[config.mk]
export PLATFORM = ihp-sg13g2
export DESIGN_NAME = chess_puzzle_sequencer
export DESIGN_NICKNAME = d
export VERILOG_FILES = /design/src/rtl/chess_puzzle_sequencer.sv
export SDC_FILE = /design/constraint.sdc
export NUM_CORES = 1
export LEC_CHECK = 0
export BUFFER_PORTS_ARGS = -buffer_cell sg13g2_buf_2
export CAP_MARGIN = 20
export CORE_ASPECT_RATIO = 0.9
export CORE_MARGIN = 17
export CORE_UTILIZATION = 50
export CTS_BUF_LIST = sg13g2_buf_2 sg13g2_buf_4 sg13g2_buf_8
export CTS_CLUSTER_DIAMETER = 50
export DETAILED_ROUTE_END_ITERATION = 10
export PLACE_DENSITY_LB_ADDON = 0.12
export SLEW_MARGIN = 20
export SYNTH_ARGS = -nofsm -noshare
export SYNTH_HDL_FRONTEND = slang
export SYNTH_SLANG_ARGS = --single-unit
[constraint.sdc]
create_clock -name clk -period 2.93 [get_ports clk]
set_input_delay 0.293 -clock clk [delete_from_list [all_inputs] [get_ports clk]]
set_output_delay 0.293 -clock clk [all_outputs]
set_load 0.005 [all_outputs]
[src/rtl/chess_puzzle_sequencer.sv]
// Session controller for the chess puzzle checker: debounced submit key,
// active-low verify strobes, per-puzzle seconds countdown and scoring.
module chess_puzzle_sequencer #(
  parameter int DEBOUNCE_CYCLES = 500000,
  parameter int PULSE_CYCLES    = 4,
  parameter int FEEDBACK_CYCLES = 100000000,
  parameter int TICK_CYCLES     = 50000000,
  parameter int TIME_LIMIT_S    = 60,
  parameter int NUM_PUZZLES     = 6
) (
  input  logic       clk,
  input  logic       rst,
  input  logic       key_n,
  input  logic       start,
  input  logic       correct,
  output logic       verify,
  output logic [2:0] puzzle_num,
  output logic [2:0] score,
  output logic [6:0] secs_left,
  output logic       last_ok,
  output logic       busy,
  output logic       game_over
);

  localparam int DW   = $clog2(DEBOUNCE_CYCLES + 1);
  localparam int PMAX = (FEEDBACK_CYCLES > PULSE_CYCLES) ? FEEDBACK_CYCLES : PULSE_CYCLES;
  localparam int PW   = $clog2(PMAX + 2);
  localparam int TW   = $clog2(TICK_CYCLES + 1);

  typedef enum logic [2:0] {
    IDLE, ANSWER, SUBMIT, SAMPLE, FEEDBACK, ADVANCE, DONE
  } state_t;

  state_t          state, state_n;
  logic            key_s1, key_s2, key_lvl, press;
  logic [DW-1:0]   db_cnt;
  logic [PW-1:0]   phase_cnt;
  logic [TW-1:0]   tick_cnt;
  logic            timed_out;
  logic            sample_ok;
  logic            start_ok;

  // Debouncer: the accepted level only moves after DEBOUNCE_CYCLES
  // consecutive synchronised samples disagree with it.
  always_ff @(posedge clk) begin
    if (rst) begin
      key_s1  <= 1'b1;
      key_s2  <= 1'b1;
      key_lvl <= 1'b1;
      db_cnt  <= '0;
      press   <= 1'b0;
    end else begin
      key_s1 <= key_n;
      key_s2 <= key_s1;
      press  <= 1'b0;
      if (key_s2 == key_lvl) begin
        db_cnt <= '0;
      end else if (db_cnt == DW'(DEBOUNCE_CYCLES - 1)) begin
        key_lvl <= key_s2;
        db_cnt  <= '0;
        press   <= ~key_s2;
      end else begin
        db_cnt <= db_cnt + 1'b1;
      end
    end
  end

  always_ff @(posedge clk) begin
    if (rst) state <= IDLE;
    else     state <= state_n;
  end

  always_comb begin
    state_n   = state;
    start_ok  = 1'b0;
    sample_ok = correct & ~timed_out;
    case (state)
      IDLE, DONE: begin
        start_ok = start;
        if (start) state_n = ANSWER;
      end
      ANSWER:   if (press || secs_left == 7'd0)              state_n = SUBMIT;
      SUBMIT:   if (phase_cnt == PW'(PULSE_CYCLES - 1))     state_n = SAMPLE;
      SAMPLE:   if (phase_cnt == PW'(1))                    state_n = FEEDBACK;
      FEEDBACK: if (phase_cnt == PW'(FEEDBACK_CYCLES - 1))  state_n = ADVANCE;
      ADVANCE:  if (phase_cnt == PW'(PULSE_CYCLES - 1))
                  state_n = (puzzle_num == 3'(NUM_PUZZLES - 1)) ? DONE : ANSWER;
      default:  state_n = IDLE;
    endcase
  end

  always_ff @(posedge clk) begin
    if (rst) begin
      verify     <= 1'b1;
      phase_cnt  <= '0;
      tick_cnt   <= '0;
      secs_left  <= 7'(TIME_LIMIT_S);
      puzzle_num <= '0;
      score      <= '0;
      last_ok    <= 1'b0;
      timed_out  <= 1'b0;
    end else begin
      // verify is registered from the next state so the checker sees a clean strobe
      verify <= !(state_n == SUBMIT || state_n == ADVANCE);

      if (state_n != state || state == IDLE || state == ANSWER || state == DONE)
        phase_cnt <= '0;
      else
        phase_cnt <= phase_cnt + 1'b1;

      if (start_ok) begin
        score      <= '0;
        puzzle_num <= '0;
        secs_left  <= 7'(TIME_LIMIT_S);
      end

      if (state != ANSWER && state_n == ANSWER) begin
        tick_cnt <= '0;
      end else if (state == ANSWER) begin
        if (tick_cnt == TW'(TICK_CYCLES - 1)) begin
          tick_cnt <= '0;
          if (secs_left != 7'd0) secs_left <= secs_left - 7'd1;
        end else begin
          tick_cnt <= tick_cnt + 1'b1;
        end
        if (state_n == SUBMIT) timed_out <= ~press;
      end

      if (state == SAMPLE && state_n == FEEDBACK) begin
        last_ok <= sample_ok;
        score   <= score + 3'(sample_ok);
      end

      if (state == ADVANCE && state_n != ADVANCE) begin
        puzzle_num <= puzzle_num + 3'd1;
        if (state_n == ANSWER) secs_left <= 7'(TIME_LIMIT_S);
      end
    end
  end

  assign busy      = (state != IDLE) && (state != DONE);
  assign game_over = (state == DONE);

endmodule
; Word level (Yosys, flattened, before mapping)
; Cells that the tools add are included.
[word_totals]
in_bits = 5
ff_bits = 95
output_inout_bits = 17
elab_cells = 91
[classes]
add_sub_neg = 6
eq_ne = 21
bitwise_logic = 7
muxes = 20
reduce_logical = 23
[op_table]
columns = operator, count
row1 = $mux W7, 7
row2 = $mux W3, 10
row3 = $add A27 B1 Y27 const B, 1
row4 = $eq A27 B1 Y1 const B, 1
row5 = $eq A27 B2 Y1 const B, 1
row6 = $eq A27 B27 Y1 const B, 1
row7 = $add A26 B1 Y26 const B, 1
row8 = $eq A26 B26 Y1 const B, 1
row9 = $mux W26, 1
row10 = $add A19 B1 Y19 const B, 1
row11 = $eq A19 B19 Y1 const B, 1
row12 = $eq A3 B3 Y1 const B, 6
row13 = $pmux W3 S6, 1
row14 = $eq A3 B2 Y1 const B, 3
row15 = $logic_not A7 Y1, 1
row16 = $reduce_bool A7 Y1, 1
row17 = $sub A7 B1 Y7 const B, 1
row18 = $eq A3 B1 Y1 const B, 2
row19 = $ne A3 B3 Y1 const B, 2
row20 = $not A1 Y1, 6
row21 = $reduce_or A2 Y1, 3
row22 = $reduce_or A3 Y1, 2
row23 = $logic_or A1 B1 Y1, 5
row24 = $logic_and A1 B1 Y1, 4
row25 = other kinds (13), 14

; Longest topological paths before layout
; Gate-level depths: netlist of run 1.
[depth]
ltp_word = 10
mapped_depth = 11
mapped_depth_nobuf = 7

; Worst setup path after synthesis of run 1
; Ideal clock, no wire load.
[synth_path]
path_kind = reg-to-reg
start = register phase_cnt[8]
end = register phase_cnt[11]
setup_slack_ns = 1.296
required_time_ns = 2.810
arrival_time_ns = 1.514
n_path_buf = 4
stages_incl_launch_ff = 12
period_less_slack_ns = 1.634
setup_ns = 0.120
path_cell_list = dfrbpq_1 -> buf_8 -> nor4_2 -> and4_2 -> nand4_1 -> a221oi_1 -> buf_2 -> and4_1 -> o21ai_1 -> buf_8 -> buf_16 -> nor2_2
[synth_via]
elab_chain_len = 8
elab_cells_between_ends = 14
cone_classes = add/sub (1) / eq/ne (4) / mux (5) / reduce/logical (4)
[synth_lines]
columns = item, line
row1 = start: declaration, 37  ; logic [PW-1:0] phase_cnt;
row2 = start signal: assignment, 109  ; phase_cnt <= phase_cnt + 1'b1;
row3 = "$eq A27 B2 Y1, or another cell as far along", "83, 86"
row4 = $mux W3 (on tied branches), --
row5 = $pmux W3 S6, 77  ; case (state)
row6 = $ne A3 B3 Y1, 106  ; if (state_n != state || state == IDLE || state == ANSWER || state == DONE)
row7 = $logic_or A1 B1 Y1 (3 in series), 106
row8 = $reduce_or A2 Y1 (no source line), --
; Several ways; a longest one is shown, not always the timed one.
; A chain may end at the register's enable or synchronous reset.

; Final worst setup path of run 1
[layout_path]
start = register phase_cnt[5]
end = register phase_cnt[26]
; Same word-level chain as after synthesis.

==> results of run 1 <==
-- registers in the layout, indices dropped and copies added (netlist names) --
name,count
key_lvl,1
verify,1
phase_cnt,27
key_s1,1
tick_cnt,26
press,1
db_cnt,19
last_ok,1
secs_left,7
timed_out,1
state,3
puzzle_num,3
key_s2,1
score,3
-- per-layer routing --
metal | part of all wire | GRT usage | routed length [µm]
Metal2 | 0.52 | 0.159 | 7040
Metal3 | 0.47 | 0.116 | 6360
Metal4 | 0.012 | 0.000933 | 168
Metal5 | 0 | 0 | 0
-- cell type report --
class,count,share of cell area
clock buffer,17,0.0389
clock inverter,1,0.000528
inverter,13,0.00686
multi-input combinational,404,0.404
sequential,95,0.451
tie,95,0.0668
timing repair buffer,40,0.0318
-- cell families after synthesis --
| logic type | after synthesis | share of synthesized area |
|---|---|---|
| simple gates | 286 | 0.285 |
| other cells | 1 | 0.000778 |
| buf+inv | 45 | 0.0538 |
| compound gates | 45 | 0.0470 |
| mux | 3 | 0.00583 |
| xor+xnor | 70 | 0.109 |
| flops | 95 | 0.499 |
-- cells in the mapped netlist, types with 7 or more instances --
cell	number
a21oi_1	19
and2_1	18
and4_1	7
buf_1	14
buf_2	7
dfrbpq_1	95
inv_1	13
nand2_1	40
nand2b_1	8
nand3_1	24
nand4_1	24
nor2_1	68
nor2_2	20
nor2b_1	13
nor3_1	21
nor4_1	16
o21ai_1	18
or2_1	7
xnor2_1	32
xor2_1	38
-- final timing paths --
path                start             to  slack, ns
max reg2reg  phase_cnt[5]  phase_cnt[26]       0.67
max          phase_cnt[5]  phase_cnt[26]       0.67
min                   rst       state[0]       0.23
min reg2reg        key_s1         key_s2       0.28
-- placed cells by master (no fill, tap or decap), types with 8 or more instances in the layout --
cell type	n
a21oi_1	19
and2_1	18
buf_1	19
buf_2	21
buf_8	17
dfrbpq_1	95
inv_1	14
nand2_1	40
nand2b_1	8
nand3_1	24
nand4_1	24
nor2_1	68
nor2_2	20
nor2b_1	13
nor3_1	21
nor4_1	16
o21ai_1	18
tiehi	95
xnor2_1	32
xor2_1	38
-- report_power, final --
part | switching (mW) | total, mW | internal (mW)
registers | 0.00355 | 1.75 | 1.74
clock network | 0.317 | 0.741 | 0.424
logic | 0.0433 | 0.0586 | 0.0153
==> reports/summary.txt, run 1 <==
Setup tns final - 0 ns
Worst hold slack - 0.234 ns
Worst Path Max Fanout - 8
Share of the synthesized area in the top cell type - 0.499
Pre-CTS WS - 0.673 ns
WP depth - 9
Multi-input logic area - 4170 µm²
Syn-to-layout area delta - 10.6%
Num CTS Buffers - 17
Count of unique library cells instantiated by Yosys - 39
WL/cell - 20.4 µm
Routed wire length - 13600 µm
Sequential cell area - 4650 µm²
Syn_area_per_cell - 17.1 µm²
Cells after Synth - 545
Clock Path Buffers - 2
Post-DP HPWL - 10300 µm
FMAX - 0.443 GHz
Critical Path AT - 2.36 ns
Core Area - 17900 µm²
Synth warnings - 1
Grt total ovfl - 0
Placed cells - 647
Required time worst endpoint - 3.03 ns
Vias per Instance - 5.57
Pins over their fanout limit - 1
Worst Setup End Kind - register
Post-CTS Setup Inserts - 0
FF+latch count, synth - 95
Worst Hold Depth - 2
Mapped Area - 9330 µm²
GRT Util Overall - 0.0677
Global placer's final weighted congestion - 0.477
Total Power - 2.55 mW
RSZ-0062 raised after global routing - false
Worst slew pin tran - 0.576 ns
Post-route cell area - 10300 µm²
Synth Flop Type - dfrbpq_1
Filler instances - 983
Final Core Density - 0.576
Top cells by area, synth - dfrbpq_1 50%, xor2_1 5.9%, nor2_1 5.3%
Leakage - 510 nW
Crit-path slowest cell - a221oi_1
Drc violations - 0
Fin nets - 671
Kind of critical path - register to register
Failing checks - fanout limit
Slew Viols, Final - 0
Initial Utilization - 0.521
Crit-path max cell delay - 0.36 ns
Diodes inserted - 0
Tmin final - 2.26 ns
Outcome - finished with violations
Well-Tap Cells - 0
Die area - 29100 µm²
Worst-Skew Late Latency - 0.22 ns
Vias in the first global route - 3949
Worst-path clk slew - 0.03 ns
Tcrit/Tclk final - 0.770
First-pass iteration count of the detailed router - 4
Clk root buf - buf_8
Critical path, cell by cell - nor4_1 > and4_2 > nand4_1 > a221oi_1 > a21oi_1 > o21ai_1 > buf_1 > buf_1 > nor2_1
Slew Limit Headroom - 0.770
Dominant cell type by area after synthesis - dfrbpq_1
Final Hold Fails - 0
Worst reg-to-reg path cell count - 9
Pwr Density - 247 nW/µm²
CP bufs+invs - 2
CP top delay family - simple AND/OR/NAND/NOR gates
CP Launch Type - register
Share of layout cells above drive strength 1 - 0.102
Port buffer count - 21
# setup viols final - 0
Max-Cap Viols - 0
Initial detailed-routing violation count - 155
VDD IR max - 2660 µV
Largest net degree at the start of global routing - 17
I/O pin count - 22
CTS H-tree lvls - 4
CTS tree - done
Non-Filler Instances - 665
ANT nets after route - 0
Skew final - 0.00275 ns
Die X - 178 µm
Final setup margin - 0.674 ns
Placement row count - 33
First-pass GRT wire length - 23300 µm
Area post-placement - 9910 µm²
Clock sinks - 95
CTS Hold Bufs - 0
Register area share after synthesis - 0.499
PostCTS Resize Cnt - 0
Most frequent CP cell - buf_1
Initial antenna violation count - 0
DIE HEIGHT - 164 µm
Total number of vias - 3706
Hold crit path type - primary input to register
Power figures use the tool's default switching activity.
==> run 2: changes to the inputs <==
==> constraint.sdc (replaced) <==
create_clock -name clk -period 2.1 [get_ports clk]
set_input_delay 0.21 -clock clk [delete_from_list [all_inputs] [get_ports clk]]
set_output_delay 0.21 -clock clk [all_outputs]
set_load 0.005 [all_outputs]
==> run 2 against run 1 <==
Critical path type unchanged. Critical path depth up 1. The run still ends with fanout limit unresolved. Hold slack worse by 0.092 ns. Count of clock-buffer cells in the layout unchanged. Global-route usage up 0.10 points. Combinational power up 47%. Clock skew up 0.0027 ns. Setup slack worse by 0.46 ns. Clock power up 40%. Register-to-register slack worse by 0.46 ns. Sequential share of layout area down 0.35 points. Die area unchanged. Core utilization up 0.45 points.
==> reports/summary.txt, run 2 (same netlist as run 1, synthesis figures left out) <==
CP Launch Type - register
Tmin final - 1.89 ns
Leakage - 507 nW
Pwr Density - 342 nW/µm²
Max-Cap Viols - 0
Die X - 178 µm
Fin nets - 681
First-pass GRT wire length - 23500 µm
RSZ-0062 raised after global routing - false
Most frequent CP cell - buf_1
Combinational power share - 0.024
Initial Utilization - 0.521
Core Area - 17900 µm²
ANT nets after route - 0
Clock Path Buffers - 2
Critical Path AT - 1.99 ns
Total Power - 3.56 mW
Max reg flops - 27
First-pass iteration count of the detailed router - 4
Placement row count - 33
Pins over their fanout limit - 1
Outcome - finished with violations
Kind of critical path - register to register
DIE HEIGHT - 164 µm
Worst Path Max Fanout - 8
Grt total ovfl - 0
Worst reg-to-reg path cell count - 10
Internal power - 3.05 mW
NetSw - 511 µW
R2r setup slk - 0.21 ns
WHS Endpoint - key_s1
Worst-Skew Late Latency - 0.23 ns
Diodes inserted - 0
Drc violations - 0
Largest reg by FF count - phase_cnt
Hold_sp - key_n
Initial antenna violation count - 0
Slew Viols, Final - 0
Slew Limit Headroom - 0.755
FMAX - 0.530 GHz
Sequential power share - 0.685
RR Endpoint - tick_cnt[11]
Die area - 29100 µm²
CTS Hold Bufs - 0
Hold crit path type - primary input to register
Final Hold Fails - 0
Clock power frac - 0.291
Crit-path max cell delay - 0.26 ns
# setup viols final - 0
WL/cell - 20.3 µm
VDD IR max - 3140 µV
Vias in the first global route - 4056
Well-Tap Cells - 0
Filler instances - 974
Largest net degree at the start of global routing - 17
Worst-path clk slew - 0.03 ns
Net Sw Frac - 0.144
Clock sinks - 95
Vias per Instance - 5.58
Failing checks - fanout limit
Largest regs - phase_cnt x27, tick_cnt x26, db_cnt x19
Port buffer count - 21
Skew final - 0.00544 ns
GRT Util Overall - 0.0687
Tcrit/Tclk final - 0.899
Commonest non-fill, non-tap cells in the layout - 95 x dfrbpq_1, 95 x tiehi, 68 x nor2_1
CP bufs+invs - 3
Final Core Density - 0.581
Num CTS Buffers - 17
Worst slew pin tran - 0.613 ns
I/O pin count - 22
Crit-path slowest cell - and4_2
Global placer's final weighted congestion - 0.475
Worst Hold Depth - 2
Required time worst endpoint - 2.20 ns
Worst Setup End Kind - register
CP top delay family - simple AND/OR/NAND/NOR gates
Critical R2R Launch - phase_cnt[8]
Critical path, cell by cell - nor4_2 > and4_2 > nand4_1 > a221oi_1 > buf_2 > nand3b_1 > nand2b_2 > buf_1 > buf_1 > nor2_1
Routed wire length - 13700 µm
Total number of vias - 3769
Initial detailed-routing violation count - 180
Share of layout cells above drive strength 1 - 0.107
Syn-to-layout area delta - 11.4%
CTS tree - done
CTS H-tree lvls - 4
Post-DP HPWL - 10400 µm
Clk root buf - buf_8
Setup tns final - 0 ns
run 2: how the worst max path moves through the flow:
stage	startpoint	endpoint	cells past startpoint
2_1_floorplan	phase_cnt[8]	phase_cnt[11]	11
3_3_place_gp	phase_cnt[8]	phase_cnt[14]	9
3_5_place_dp	phase_cnt[8]	tick_cnt[11]	9
4_1_cts	phase_cnt[8]	tick_cnt[11]	9
5_1_grt	puzzle_num[0]	phase_cnt[4]	10
6_report	phase_cnt[8]	tick_cnt[11]	10
run 2: timing repair:
| action | 4_1_cts | 5_1_grt |
|---|---|---|
| setup endpoints to repair | 0 | 29 |
| setup buffers | 0 | 1 |
| resized for setup | 0 | 0 |
run 2: per-stage QoR:
stage / cells / area, µm² / hold WS, ns / worst slack, ns
after CTS: 674 / 10400 / 0.127 / 0.121
after floorplan: 639 / 10000 / 0.261 / 0.466
after detailed placement: 656 / 9980 / 0.271 / 0.144
final: 675 / 10400 / 0.142 / 0.213
after global routing: 675 / 10400 / 0.123 / 0.0189
after global placement: 656 / 9980 / 0.268 / 0.214
run 2: per-layer routing:
layer   vias to the layer above  routed length [µm]  track usage
Metal5                        -                   0            0
Metal4                        0                 221     0.000622
Metal3                       50                6460        0.118
Metal2                     1642                7010        0.160
Metal1                     2077                   -            -
run 2: power by group through the flow:
| stage | Combinational, mW | Sequential (mW) | Clock (mW) |
|---|---|---|---|
| after floorplan | 0.0661 | 2.46 | 0 |
| after global placement | 0.0807 | 2.46 | 0 |
| after detailed placement | 0.0821 | 2.46 | 0 |
| after CTS | 0.0827 | 2.44 | 1.07 |
| after global routing | 0.0996 | 2.44 | 1.14 |
| final | 0.0862 | 2.44 | 1.04 |
run 2: layout make-up:
class	count	area [µm²]	area share
clock inverters	1	5.44	0.000523
multi-input cells	404	4170	0.401
tie cells	95	689	0.0663
repair buffers	50	408	0.0393
clock buffers	17	401	0.0386
flip-flops and latches	95	4650	0.448
inverters	13	70.8	0.00681
==> run 3: changes to the inputs <==
==> constraint.sdc (replaced) <==
create_clock -name clk -period 2.1 [get_ports clk]
set_input_delay 0.315 -clock clk [delete_from_list [all_inputs] [get_ports clk]]
set_output_delay 0.315 -clock clk [all_outputs]
set_load 0.005 [all_outputs]
==> run 3 against run 2 <==
The flow still finishes with violations (fanout limit). Core utilization about the same. Power is 0.31% lower. Critical path depth unchanged. Register-to-register slack got worse by 0.02 ns. Sequential share of layout area about the same. Maximum frequency decreased by 0.99%. Wire length fell by 2.1%. Die area unchanged. First-iteration DRC count is 11% lower. Combinational power about the same. Global-route usage shrank 0.33 points. Largest power group unchanged. Highest routed layer unchanged.
==> reports/summary.txt, run 3 (same netlist as run 1, synthesis figures left out) <==
Outcome - finished with violations
Failing checks - fanout limit
Max-Cap Viols - 0
Placed cells - 657
Largest regs - phase_cnt x27, tick_cnt x26, db_cnt x19
Syn-to-layout area delta - 11.5%
Well-Tap Cells - 0
Post-route cell area - 10400 µm²
Worst Path Max Fanout - 8
Tmin final - 1.91 ns
Worst-Skew Late Latency - 0.23 ns
Kind of critical path - register to register
Skew final - 0.00534 ns
Slew Limit Headroom - 0.881
Initial Utilization - 0.521
Clk root buf - buf_8
Share of layout cells above drive strength 1 - 0.107
Final Core Density - 0.581
Final Hold Fails - 0
Tcrit/Tclk final - 0.908
Global placer's final weighted congestion - 0.474
Setup tns final - 0 ns
Leakage - 503 nW
CTS H-tree lvls - 4
Die area - 29100 µm²
WL/cell - 19.8 µm
Port buffer count - 21
Diodes inserted - 0
Non-Filler Instances - 676
Required time worst endpoint - 2.21 ns
Area post-placement - 9990 µm²
Worst hold slack - 0.255 ns
Worst-path clk slew - 0.03 ns
Largest reg by FF count - phase_cnt
Die X - 178 µm
Pwr Density - 341 nW/µm²
Post-CTS Setup Inserts - 0
VDD IR max - 3670 µV
Clock Path Buffers - 2
GRT Util Overall - 0.0654
Filler instances - 986
Worst slew pin tran - 0.299 ns
ANT nets after route - 0
Grt total ovfl - 0
First-pass iteration count of the detailed router - 4
WL Metal3 - 6390 µm
I/O pin count - 22
Total number of vias - 3749
CTS tree - done
Initial detailed-routing violation count - 161
Drc violations - 0
Top layer in use - Metal4
Core Area - 17900 µm²
DIE HEIGHT - 164 µm
Metal4 routed wirelength - 151 µm
Vias in the first global route - 3976
First-pass GRT wire length - 22500 µm
Fin nets - 682
Placement row count - 33
Clock sinks - 95
Pre-CTS WS - 0.204 ns
Post-DP HPWL - 10300 µm
Critical Path AT - 2.01 ns
Max reg flops - 27
Routed wire length - 13400 µm
Largest net degree at the start of global routing - 17
CTS Hold Bufs - 0
Slew Viols, Final - 0
Initial antenna violation count - 0
Final setup margin - 0.194 ns
CP Launch Type - register
RSZ-0062 raised after global routing - false
Pins over their fanout limit - 1
PostCTS Resize Cnt - 0
WL Metal2 - 6860 µm
Hold crit path type - primary input to register
# setup viols final - 0
Worst Setup End Kind - register
Commonest non-fill, non-tap cells in the layout - 95 x dfrbpq_1, 95 x tiehi, 68 x nor2_1
FMAX - 0.525 GHz
Total Power - 3.55 mW
Vias per Instance - 5.55
Num CTS Buffers - 17
[run 3: changes by cell type in the layout (fill, tap and decap cells not counted), sizes merged]
cell  delta
buf      +1
[run 3: worst paths after layout]
kind              slack, ns  cells after the start            end         start
setup / recovery       0.19                     10  phase_cnt[14]  phase_cnt[8]
hold / removal         0.26                      2         key_s1         key_n
setup reg to reg       0.19                     10  phase_cnt[14]  phase_cnt[8]
hold reg to reg        0.29                      1          press        key_s2
[run 3: per-layer routing]
metal,track usage,vias to the layer above
Metal3,0.116,35
Metal1,-,2082
Metal2,0.148,1632
Metal4,0.000933,0
Metal5,0,-
[run 3: final cells by class]
cell class	instances	area (µm²)	area share
clock buffer	17	401	0.0385
multi-input combinational	404	4170	0.401
sequential	95	4650	0.447
inverter	13	70.8	0.00680
clock inverter	1	5.44	0.000523
tie	95	689	0.0663
timing repair buffer	51	415	0.0399
[run 3: worst max-delay path, cell delays in order, from the launching register on]
cell	delay, ns
dfrbpq_1	0.23
nor4_2	0.22
and4_2	0.26
nand4_1	0.15
a221oi_1	0.19
buf_2	0.13
and4_1	0.16
o21ai_1	0.06
buf_2	0.14
buf_2	0.17
nor2_2	0.07
[run 3: where the power goes]
part | internal (mW) | total (mW) | switching (mW)
logic | 0.0243 | 0.0864 | 0.0621
registers | 2.43 | 2.44 | 0.00421
clock network | 0.591 | 1.02 | 0.434
total | 3.05 | 3.55 | 0.500
